===== config.mk =====
export PLATFORM = ihp-sg13g2
export DESIGN_NAME = vga_timing_param
export DESIGN_NICKNAME = d
export VERILOG_FILES = /design/src/rtl/vga_timing_param.sv
export SDC_FILE = /design/constraint.sdc
export NUM_CORES = 1
export LEC_CHECK = 0
export BUFFER_PORTS_ARGS = -buffer_cell sg13g2_buf_1
export CORE_ASPECT_RATIO = 1.2
export CORE_MARGIN = 17
export CORE_UTILIZATION = 49
export DETAILED_ROUTE_END_ITERATION = 10
export PLACE_DENSITY = 0.73
export SYNTH_ARGS = -nofsm -noshare
export SYNTH_HDL_FRONTEND = slang
export SYNTH_SLANG_ARGS = --single-unit

===== constraint.sdc =====
create_clock -name clk -period 1.54 [get_ports clk]
set_clock_uncertainty 0.2 [all_clocks]
set_input_delay 0.077 -clock clk [delete_from_list [all_inputs] [get_ports clk]]
set_output_delay 0.077 -clock clk [all_outputs]
set_load 0.01 [all_outputs]

===== src/rtl/vga_timing_param.sv =====
// Parametrised raster timing generator: h/v counters, sync, blanking and line/frame strobes,
// advancing on a pixel-rate enable and followed by an OUT_DELAY-deep aligned output pipeline.
module vga_timing_param #(
    parameter int H_ACTIVE   = 640,
    parameter int H_FP       = 16,
    parameter int H_SYNC     = 96,
    parameter int H_BP       = 48,
    parameter int V_ACTIVE   = 480,
    parameter int V_FP       = 10,
    parameter int V_SYNC     = 2,
    parameter int V_BP       = 33,
    parameter bit H_SYNC_POL = 1'b1,
    parameter bit V_SYNC_POL = 1'b1,
    parameter int COORD_W    = 16,
    parameter int FRAME_W    = 8,
    parameter int OUT_DELAY  = 0
) (
    input  logic               clk,
    input  logic               rst,
    input  logic               pix_en,
    output logic [COORD_W-1:0] pos_x,
    output logic [COORD_W-1:0] pos_y,
    output logic               blank_n,
    output logic               sync_h,
    output logic               sync_v,
    output logic               line_start,
    output logic               frame_start,
    output logic [FRAME_W-1:0] frame_count
);

    localparam int H_TOTAL = H_ACTIVE + H_FP + H_SYNC + H_BP;
    localparam int V_TOTAL = V_ACTIVE + V_FP + V_SYNC + V_BP;

    localparam logic [COORD_W-1:0] H_LAST     = COORD_W'(H_TOTAL - 1);
    localparam logic [COORD_W-1:0] V_LAST     = COORD_W'(V_TOTAL - 1);
    localparam logic [COORD_W-1:0] H_ACT      = COORD_W'(H_ACTIVE);
    localparam logic [COORD_W-1:0] V_ACT      = COORD_W'(V_ACTIVE);
    localparam logic [COORD_W-1:0] H_SYNC_ON  = COORD_W'(H_ACTIVE + H_FP);
    localparam logic [COORD_W-1:0] H_SYNC_OFF = COORD_W'(H_ACTIVE + H_FP + H_SYNC);
    localparam logic [COORD_W-1:0] V_SYNC_ON  = COORD_W'(V_ACTIVE + V_FP);
    localparam logic [COORD_W-1:0] V_SYNC_OFF = COORD_W'(V_ACTIVE + V_FP + V_SYNC);

    typedef struct packed {
        logic [COORD_W-1:0] x;
        logic [COORD_W-1:0] y;
        logic [FRAME_W-1:0] fc;
        logic               blank_n;
        logic               sync_h;
        logic               sync_v;
        logic               line_start;
        logic               frame_start;
    } timing_t;

    localparam timing_t RST_VAL = '{
        x: '0, y: '0, fc: '0, blank_n: 1'b0,
        sync_h: ~H_SYNC_POL, sync_v: ~V_SYNC_POL,
        line_start: 1'b0, frame_start: 1'b0
    };

    logic [COORD_W-1:0] h_cnt;
    logic [COORD_W-1:0] v_cnt;
    logic [FRAME_W-1:0] frame_idx;
    timing_t            dec;
    timing_t            nxt   [OUT_DELAY+1];
    timing_t            stage [OUT_DELAY+1];

    always_ff @(posedge clk) begin
        if (rst) begin
            h_cnt     <= '0;
            v_cnt     <= '0;
            frame_idx <= '0;
        end else if (pix_en) begin
            if (h_cnt == H_LAST) begin
                h_cnt <= '0;
                if (v_cnt == V_LAST) begin
                    v_cnt     <= '0;
                    frame_idx <= frame_idx + FRAME_W'(1);
                end else begin
                    v_cnt <= v_cnt + COORD_W'(1);
                end
            end else begin
                h_cnt <= h_cnt + COORD_W'(1);
            end
        end
    end

    always_comb begin
        dec             = RST_VAL;
        dec.x           = h_cnt;
        dec.y           = v_cnt;
        dec.fc          = frame_idx;
        dec.blank_n     = (h_cnt < H_ACT) && (v_cnt < V_ACT);
        dec.sync_h      = ((h_cnt >= H_SYNC_ON) && (h_cnt < H_SYNC_OFF)) ? H_SYNC_POL : ~H_SYNC_POL;
        dec.sync_v      = ((v_cnt >= V_SYNC_ON) && (v_cnt < V_SYNC_OFF)) ? V_SYNC_POL : ~V_SYNC_POL;
        dec.line_start  = (h_cnt == '0);
        dec.frame_start = (h_cnt == '0) && (v_cnt == '0);
    end

    always_comb begin
        nxt[0] = dec;
        for (int i = 1; i <= OUT_DELAY; i++) begin
            nxt[i] = stage[i-1];
        end
    end

    // Strobes in the last stage reload every clk so they last one clk, not one pixel period.
    always_ff @(posedge clk) begin
        if (rst) begin
            for (int i = 0; i <= OUT_DELAY; i++) begin
                stage[i] <= RST_VAL;
            end
        end else begin
            if (pix_en) begin
                for (int i = 0; i <= OUT_DELAY; i++) begin
                    stage[i] <= nxt[i];
                end
            end
            stage[OUT_DELAY].line_start  <= pix_en & nxt[OUT_DELAY].line_start;
            stage[OUT_DELAY].frame_start <= pix_en & nxt[OUT_DELAY].frame_start;
        end
    end

    assign pos_x       = stage[OUT_DELAY].x;
    assign pos_y       = stage[OUT_DELAY].y;
    assign frame_count = stage[OUT_DELAY].fc;
    assign blank_n     = stage[OUT_DELAY].blank_n;
    assign sync_h      = stage[OUT_DELAY].sync_h;
    assign sync_v      = stage[OUT_DELAY].sync_v;
    assign line_start  = stage[OUT_DELAY].line_start;
    assign frame_start = stage[OUT_DELAY].frame_start;

endmodule


==> metrics.csv, run 1 <==
metric;value;unit
final net count;639;
remaining global-route overflow;0;
non-filler cells, final;645;
CP Capture Type;flop;
Hold Fails Final Rpt;0;
RSZ-0062 raised after global routing;true;
status;finished with violations;
Max FO, Critical Path;7;
core area;0.0149;mm2
worst hold margin;101;ps
clk root buf;buf_4;
DRC;0;
multiplexer area fraction after synthesis;0.726;%
post-synthesis sequential area ratio;55.6;%
Post-DP HPWL;9.85;mm
die width;147;um
Area Overhead vs Synth;24.6;%
Compound-Gate Fraction of Synth Area;7.91;%
initial antenna violation count;0;
Total Routed Length;12.6;mm
Max Cap Violations;0;
pre-CTS setup slack;-4.20;ps
Peak VDD IR;7520;uV
Num CTS Buffers;17;
Max Freq;0.673;GHz
final core occ;62.8;%
Die Y-Extent;169;um
port bufs;47;
largest net degree at the start of global routing;17;
worst endpoint data arrival time;1500;ps
clock latency on the worst-skew pair;340;ps
Mapped Cells;439;
worst setup margin;53.7;ps
critical path class;reg2reg;
area share of the largest cell type after synthesis;55.6;%
Area contributors post-synth;dfrbpq_1 56%, a21oi_1 6.4%, nand2_1 5.2%;
crit start category;flop;
synthesized flop and latch total;85;
fin area;0.00934;mm2
Slew Limit Fails;0;
clock slew at reported path FFs;40;ps
Crit path required time;1560;ps
routability cong.;0.479;
GRT Overall Usage;7.27;%
pwr dens;483;mW/mm2
I/O pin count;48;
via-per-instance ratio;5.28;
worst r2r src;v_cnt[5]$_SDFFE_PP0P_;
placed cell count;611;
# diodes;0;
post-synthesis xor/xnor area fraction;5.23;%
Synth Flop Type;dfrbpq_1;
via count;3404;
Worst setup startpoint;v_cnt[5]$_SDFFE_PP0P_;
Fin Setup TNS;0;ps
Reg2Reg Setup Slack;50;ps
min cycle time layout;1490;ps
global-route wire length before repair;21.0;mm
YS warnings;1;
vias in the first global route;3554;
area leader, netlist;dfrbpq_1;
# setup viols final;0;
H-tree levels;4;
clock tree buffer depth;2;
CTS sink count;85;
drt first-iter violations;161;
Post-Place Cell Area;0.00878;mm2
n_taps;0;
Hold Crit Class;reg2reg;
CTS tree;done;
max-fanout violation count;1;
starting density of the core;50.4;%
drt wl/cell;19.6;um
actual slew at the worst max-slew pin;255;ps
failing checks;fanout limit;
Final ANT Viol Nets;0;
Tot Pwr;4.51;mW
num rows;35;
Final period util;96.5;%
Die Area;0.0249;mm2
post-synth cell types;31;
Hold Crit Start;stage[0][16]$_SDFFCE_PN0P_;
max_slew headroom;89.8;%
simple-gate area share of the yosys netlist;26.7;%
Netlist Area Pre-Place;0.00750;mm2
share of cells above drive strength 1;5.74;%
drt first pass iters;4;
largest family of logic cells by synthesized area;simple AND/OR/NAND/NOR gates;
synthesized area per cell;17.1;um2
Static Leak;381;nW
-- repair_timing --
item,in CTS,in global routing
setup endpoints to repair,1,15
setup buffers,2,2
pin swaps,1,7
gates resized for setup,0,9
hold buffers,2,0
cloned,0,0
endpoints found under the hold margin,25,0
-- routing by layer --
layer | up-vias | global-route usage (%) | wire length (um)
Metal1 | 1877 | - | -
Metal2 | 1477 | 19.2 | 7210
Metal3 | 50 | 10.9 | 5180
Metal4 | 0 | 0 | 244
Metal5 | - | 0 | 0
-- cells by family (layout without fill, tap and decap cells) --
group                  count (synthesis)  after routing
AO/OA/AOI/OAI                         64             64
XOR/XNOR                              27             27
buffers and inverters                 40            162
flip-flops                            85             85
multiplexers                           3              3
other                                  1             85
AND/OR/NAND/NOR                      219            219
-- worst paths after layout --
check                                             endpoint  cells past startpoint
worst min register to register  stage[0][16]$_SDFFCE_PN0P_                      2
worst max register to register      v_cnt[11]$_SDFFE_PP0P_                      8
worst min-delay path            stage[0][16]$_SDFFCE_PN0P_                      2
worst max-delay path                v_cnt[11]$_SDFFE_PP0P_                      8
-- power by group --
part / internal (mW) / total, mW / switching [mW]
logic: 0.0449 / 0.127 / 0.0817
clock network: 0.805 / 1.38 / 0.571
registers: 3.00 / 3.00 / 0.00361
-- critical path, stage by stage, from the launching register on --
cell	delay (ps)
dfrbpq_1	190
buf_4	110
and4_1	200
nand4_1	130
buf_2	120
buf_1	70
nor3_1	110
xnor2_1	120
nor2b_1	110
-- synthesized netlist by cell type (3+ instances only) --
library cell and instances:
nor4_1 11, dfrbpq_1 85, and4_1 5, and3_1 3
buf_2 4, mux2_1 3, and2_1 9, nand3b_1 6
nand4_1 11, nor4_2 3, or2_1 6, nor2_1 33
nand2_1 54, nor2b_1 3, nand2b_1 43, xnor2_1 18
xor2_1 9, nand3_1 13, nor3_1 11, a21oi_1 53
inv_1 12, or4_1 4, or3_1 3, o21ai_1 7
buf_1 23
-- registers in the layout (all words and copies together) (netlist names) --
register	cells
frame_idx	8
h_cnt	16
v_cnt	16
stage	45
-- area by class of cell --
class | instances | area, um2
Fill cell | 775 | 5520
Timing Repair Buffer | 122 | 967
Inverter | 12 | 65.3
Clock inverter | 11 | 59.9
Multi-Input combinational cell | 313 | 3070
Clock buffer | 17 | 392
Sequential cell | 85 | 4160
Tie cell | 85 | 617
-- cells in the final DEF (no fill, tap or decap), drive strengths merged, types with 3 or more instances in the layout --
cell	instances
nor2	33
and4	5
nand2b	43
nor3	11
nor4	14
nand4	11
nand3	13
nand2	55
and3	3
or2	6
or3	3
nor2b	3
xnor2	18
xor2	9
mux2	3
buf	137
a21oi	53
nand3b	6
inv	23
and2	9
o21ai	7
tiehi	85
or4	4
dfrbpq	85
Note: power is estimated with default switching activity, not from simulation.
==> run 2: changes to the inputs <==
--- a/config.mk
+++ b/config.mk
@@ -5,7 +5,7 @@
 export SDC_FILE = /design/constraint.sdc
 export NUM_CORES = 1
 export LEC_CHECK = 0
-export BUFFER_PORTS_ARGS = -buffer_cell sg13g2_buf_1
+export BUFFER_PORTS_ARGS = -buffer_cell sg13g2_buf_2
 export CORE_ASPECT_RATIO = 1.2
 export CORE_MARGIN = 17
 export CORE_UTILIZATION = 49
==> metrics.csv, run 2 (same netlist as run 1, synthesis figures left out) <==
metric;value;unit;change
Max Freq;0.676;GHz;was 0.673 GHz
Static Leak;383;nW;was 381 nW
Hold Crit Class;in2reg;;was reg2reg
starting density of the core;50.4;%;unchanged
RSZ-0062 raised after global routing;true;;unchanged
min cycle time layout;1480;ps;was 1490 ps
Register Area;0.00417;mm2;was 0.00416 mm2
pwr dens;477;mW/mm2;was 483 mW/mm2
Hold Fails Final Rpt;0;;unchanged
multi-input logic area;0.00312;mm2;was 0.00307 mm2
clk root buf;buf_4;;unchanged
failing checks;fanout limit;;unchanged
placed cell count;609;;was 611
max-fanout violation count;1;;unchanged
most frequent cells in the layout;85 x tiehi, 83 x dfrbpq_1, 62 x buf_1;;was 108 x buf_1, 85 x dfrbpq_1, 85 x tiehi
# setup viols final;0;;unchanged
CP Capture Type;flop;;unchanged
Total Routed Length;12.8;mm;was 12.6 mm
core area;0.0149;mm2;unchanged
Fin Setup TNS;0;ps;unchanged
most common cell after layout, fill and taps aside;tiehi;;was buf_1
final-layout fill cell count;756;;was 775
global-route wire length before repair;20.9;mm;was 21.0 mm
Max FO, Critical Path;8;;was 7
final net count;638;;was 639
Final ANT Viol Nets;0;;unchanged
port bufs;47;;unchanged
largest net degree at the start of global routing;17;;unchanged
clock tree buffer depth;2;;unchanged
Top reg by flops;stage;;unchanged
pre-CTS setup slack;15.2;ps;was -4.20 ps
drt first-iter violations;124;;was 161
Critical Path Max Stage Delay;190;ps;was 200 ps
Final period util;96.1;%;was 96.5%
remaining global-route overflow;0;;unchanged
# diodes;0;;unchanged
Area Overhead vs Synth;26.2;%;was 24.6%
share of cells above drive strength 1;13.5;%;was 5.74%
crit path buf inv count;3;;unchanged
via count;3371;;was 3404
worst setup margin;60.2;ps;was 53.7 ps
CP cell instances;nand4_1, buf_2, or4_1, buf_4, buf_1, nor4_2, xnor2_1, nor2_1;;was buf_4, and4_1, nand4_1, buf_2, buf_1, nor3_1, xnor2_1, nor2b_1
critical path class;reg2reg;;unchanged
actual slew at the worst max-slew pin;221;ps;was 255 ps
initial antenna violation count;0;;unchanged
drt wl/cell;19.9;um;was 19.6 um
H-tree levels;4;;unchanged
Peak VDD IR;7400;uV;was 7520 uV
DRC;0;;unchanged
Slowest-stage cell, CP;dfrbpq_1;;was and4_1
CTS sink count;85;;unchanged
Slew Limit Fails;0;;unchanged
top flop regs;stage: 45 flops, h_cnt: 16 flops, v_cnt: 16 flops;;unchanged
Largest delay share family, worst path;simple AND/OR/NAND/NOR gates;;unchanged
worst endpoint data arrival time;1490;ps;was 1500 ps
die width;147;um;unchanged
routability cong.;0.482;;was 0.479
GRT Overall Usage;7.29;%;was 7.27%
Post-DP HPWL;9.83;mm;was 9.85 mm
non-filler cells, final;644;;was 645
Max Cap Violations;0;;unchanged
Die Area;0.0249;mm2;unchanged
Die Y-Extent;169;um;unchanged
worst hold margin;65.3;ps;was 101 ps
status;finished with violations;;unchanged
final core occ;63.7;%;was 62.8%
Num CTS Buffers;17;;unchanged
Crit path required time;1550;ps;was 1560 ps
via-per-instance ratio;5.23;;was 5.28
clock slew at reported path FFs;40;ps;about the same
max FFs per register;45;;unchanged
vias in the first global route;3520;;was 3554
CTS tree;done;;unchanged
num rows;35;;unchanged
I/O pin count;48;;unchanged
clock latency on the worst-skew pair;330;ps;was 340 ps
n_taps;0;;unchanged
crit start category;flop;;unchanged
max_slew headroom;91.2;%;was 89.8%
drt first pass iters;4;;unchanged
-- run 2: changes by cell type in the layout (fill, tap and decap cells not counted), moves of 2 or more --
cell / delta
buf_1: -46
buf_2: +47
buf_4: -3
dfrbpq_1: -2
dfrbpq_2: +2
nor4_1: -5
nor4_2: +5
-- run 2: per-layer routing --
metal	global-route usage [%]	wire [um]	up-vias
Metal1	-	-	1871
Metal2	19.9	7420	1454
Metal3	10.4	5150	46
Metal4	0	249	0
Metal5	0	0	-
-- run 2: repair_timing --
item | CTS | global route
gates cloned | 0 | 0
setup buffers | 1 | 4
endpoints found under the hold margin | 31 | 0
hold buffers | 2 | 0
pin swaps | 1 | 16
resized for setup | 0 | 16
setup endpoints to repair | 1 | 15
-- run 2: worst paths after layout --
check	start	end	slack [ps]	cells past startpoint
setup reg to reg	h_cnt[4]$_SDFFE_PP0P_	v_cnt[8]$_SDFFE_PP0P_	60	8
setup / recovery	h_cnt[4]$_SDFFE_PP0P_	v_cnt[8]$_SDFFE_PP0P_	60	8
hold reg to reg	stage[0][19]$_SDFFCE_PN0P_	stage[0][19]$_SDFFCE_PN0P_	100	2
hold / removal	rst	stage[0][33]$_SDFFCE_PN0P_	70	3
-- run 2: layout make-up --
cell class	instances	share of cell area, %
Sequential cell	85	44.1
Multi-Input combinational cell	313	33.0
Timing Repair Buffer	121	11.0
Tie cell	85	6.52
Clock buffer	17	4.14
Inverter	12	0.691
Clock inverter	11	0.633
-- run 2: worst min-delay path: cells and delay by family --
kind,cells,cell delay (ps)
AO/OA/AOI/OAI,1,40
buffers and inverters,2,440
-- run 2: metrics by stage --
stage / cell area (um2) / total power [mW]
2_1_floorplan: 8100 / 3.12
3_3_place_gp: 8830 / 3.15
3_5_place_dp: 8830 / 3.16
4_1_cts: 9330 / 4.55
5_1_grt: 9460 / 4.65
6_report: 9460 / 4.51
-- run 2: power by group --
group	switching, mW	internal [mW]
clock network	0.574	0.804
registers	0.00366	3.00
logic	0.0812	0.0452
total	0.659	3.85
==> run 3: changes to the inputs <==
--- a/config.mk
+++ b/config.mk
@@ -9,7 +9,9 @@
 export CORE_ASPECT_RATIO = 1.2
 export CORE_MARGIN = 17
 export CORE_UTILIZATION = 49
+export CTS_CLUSTER_DIAMETER = 60
 export DETAILED_ROUTE_END_ITERATION = 10
+export MAX_ROUTING_LAYER = Metal4
 export PLACE_DENSITY = 0.73
 export SYNTH_ARGS = -nofsm -noshare
 export SYNTH_HDL_FRONTEND = slang
==> metrics.csv, run 3 (same netlist as run 1, synthesis figures left out) <==
metric;value;unit;change
Final ANT Viol Nets;0;;unchanged
via-per-instance ratio;5.25;;was 5.23
final net count;638;;unchanged
# setup viols final;0;;unchanged
Final period util;96.2;%;was 96.1%
pwr dens;477;mW/mm2;about the same
actual slew at the worst max-slew pin;210;ps;was 221 ps
top flop regs;stage: 45 flops, h_cnt: 16 flops, v_cnt: 16 flops;;unchanged
CTS tree;done;;unchanged
Hold Fails Final Rpt;0;;unchanged
largest net degree at the start of global routing;17;;unchanged
max-fanout violation count;1;;unchanged
vias in the first global route;3548;;was 3520
port bufs;47;;unchanged
placed cell count;609;;unchanged
starting density of the core;50.4;%;unchanged
Num CTS Buffers;17;;unchanged
Die Y-Extent;169;um;unchanged
die width;147;um;unchanged
share of cells above drive strength 1;13.5;%;unchanged
Area Overhead vs Synth;26.2;%;unchanged
Hold Crit Class;in2reg;;unchanged
drt first-iter violations;126;;was 124
GRT Overall Usage;10.1;%;was 7.29%
failing checks;fanout limit;;unchanged
routability cong.;0.596;;was 0.482
initial antenna violation count;0;;unchanged
n_taps;0;;unchanged
I/O pin count;48;;unchanged
non-filler cells, final;644;;unchanged
CTS sink count;85;;unchanged
max_slew headroom;91.6;%;was 91.2%
Crit path required time;1550;ps;about the same
core area;0.0149;mm2;unchanged
worst endpoint data arrival time;1500;ps;was 1490 ps
most common cell after layout, fill and taps aside;tiehi;;unchanged
Static Leak;383;nW;unchanged
critical path class;reg2reg;;unchanged
clk root buf;buf_4;;unchanged
drt wl/cell;19.9;um;about the same
DRC;0;;unchanged
Slew Limit Fails;0;;unchanged
Peak VDD IR;7400;uV;about the same
Max Freq;0.675;GHz;was 0.676 GHz
clock tree buffer depth;2;;unchanged
clock latency on the worst-skew pair;330;ps;about the same
global-route wire length before repair;21.0;mm;was 20.9 mm
H-tree levels;4;;unchanged
clock slew at reported path FFs;40;ps;about the same
crit start category;flop;;unchanged
Top reg by flops;stage;;unchanged
RSZ-0062 raised after global routing;true;;unchanged
drt first pass iters;4;;unchanged
Max FO, Critical Path;7;;was 8
Post-Place Cell Area;0.00883;mm2;unchanged
remaining global-route overflow;0;;unchanged
Total Routed Length;12.8;mm;about the same
Die Area;0.0249;mm2;unchanged
max FFs per register;45;;unchanged
most frequent cells in the layout;85 x tiehi, 83 x dfrbpq_1, 62 x buf_1;;unchanged
CP Capture Type;flop;;unchanged
# diodes;0;;unchanged
fin area;0.00946;mm2;unchanged
Post-DP HPWL;9.83;mm;unchanged
via count;3378;;was 3371
Max Cap Violations;0;;unchanged
min cycle time layout;1480;ps;about the same
num rows;35;;unchanged
status;finished with violations;;unchanged
## run 3: layer usage
metal / routed length [um] / up-vias / GRT usage [%]
Metal1: - / 1871 / -
Metal2: 7480 / 1469 / 19.9
Metal5: 0 / - / -
Metal4: 231 / 0 / 0
Metal3: 5120 / 38 / 10.4
## run 3: cell type report
| type | count | area, um2 |
|---|---|---|
| multi-input combinational | 313 | 3120 |
| tie | 85 | 617 |
| clock buffer | 17 | 392 |
| fill | 756 | 5400 |
| sequential | 85 | 4170 |
| inverter | 12 | 65.3 |
| clock inverter | 11 | 59.9 |
| timing repair buffer | 121 | 1040 |
## run 3: what timing repair did
item | 4_1_cts | 5_1_grt
endpoints found under the setup margin | 1 | 15
hold buffers | 2 | 0
hold endpoints to repair | 31 | 0
setup buffers | 1 | 4
pin swaps | 1 | 16
gates resized for setup | 0 | 16
## run 3: stage by stage
step | power [mW] | utilization [%] | hold WS, ps | TNS, ps | setup slack (ps)
floorplan | 3.12 | - | 44.3 | 0 | 41.4
global placement | 3.15 | 59.5 | 43.9 | 0 | 53.1
detailed placement | 3.16 | 59.5 | 46.7 | 0 | 15.2
CTS | 4.55 | 62.8 | 54.4 | 0 | 13.5
global route | 4.65 | 63.7 | 67.6 | -52.8 | -18.7
finish | 4.51 | 63.7 | 63.9 | 0 | 58.1
## run 3: final timing paths
kind	to	slack (ps)	from	depth (start not counted)
worst max-delay path	v_cnt[15]$_SDFFE_PP0P_	60	v_cnt[5]$_SDFFE_PP0P_	7
worst min-delay path	stage[0][33]$_SDFFCE_PN0P_	60	rst	3
worst max register to register	v_cnt[15]$_SDFFE_PP0P_	60	v_cnt[5]$_SDFFE_PP0P_	7
worst min register to register	stage[0][19]$_SDFFCE_PN0P_	100	stage[0][19]$_SDFFCE_PN0P_	2
## run 3: power by group
part | switching [mW] | total [mW] | internal (mW)
Clock | 0.574 | 1.38 | 0.804
Sequential | 0.00372 | 3.00 | 3.00
Combinational | 0.0811 | 0.126 | 0.0452
Total | 0.659 | 4.51 | 3.85
## run 3: critical path: stages, from the launching register on
cell      delay, ps
dfrbpq_2        200
buf_2           110
and4_1          200
nand4_1         150
buf_1           110
nor4_2          110
nand3_1         120
mux2_1          160
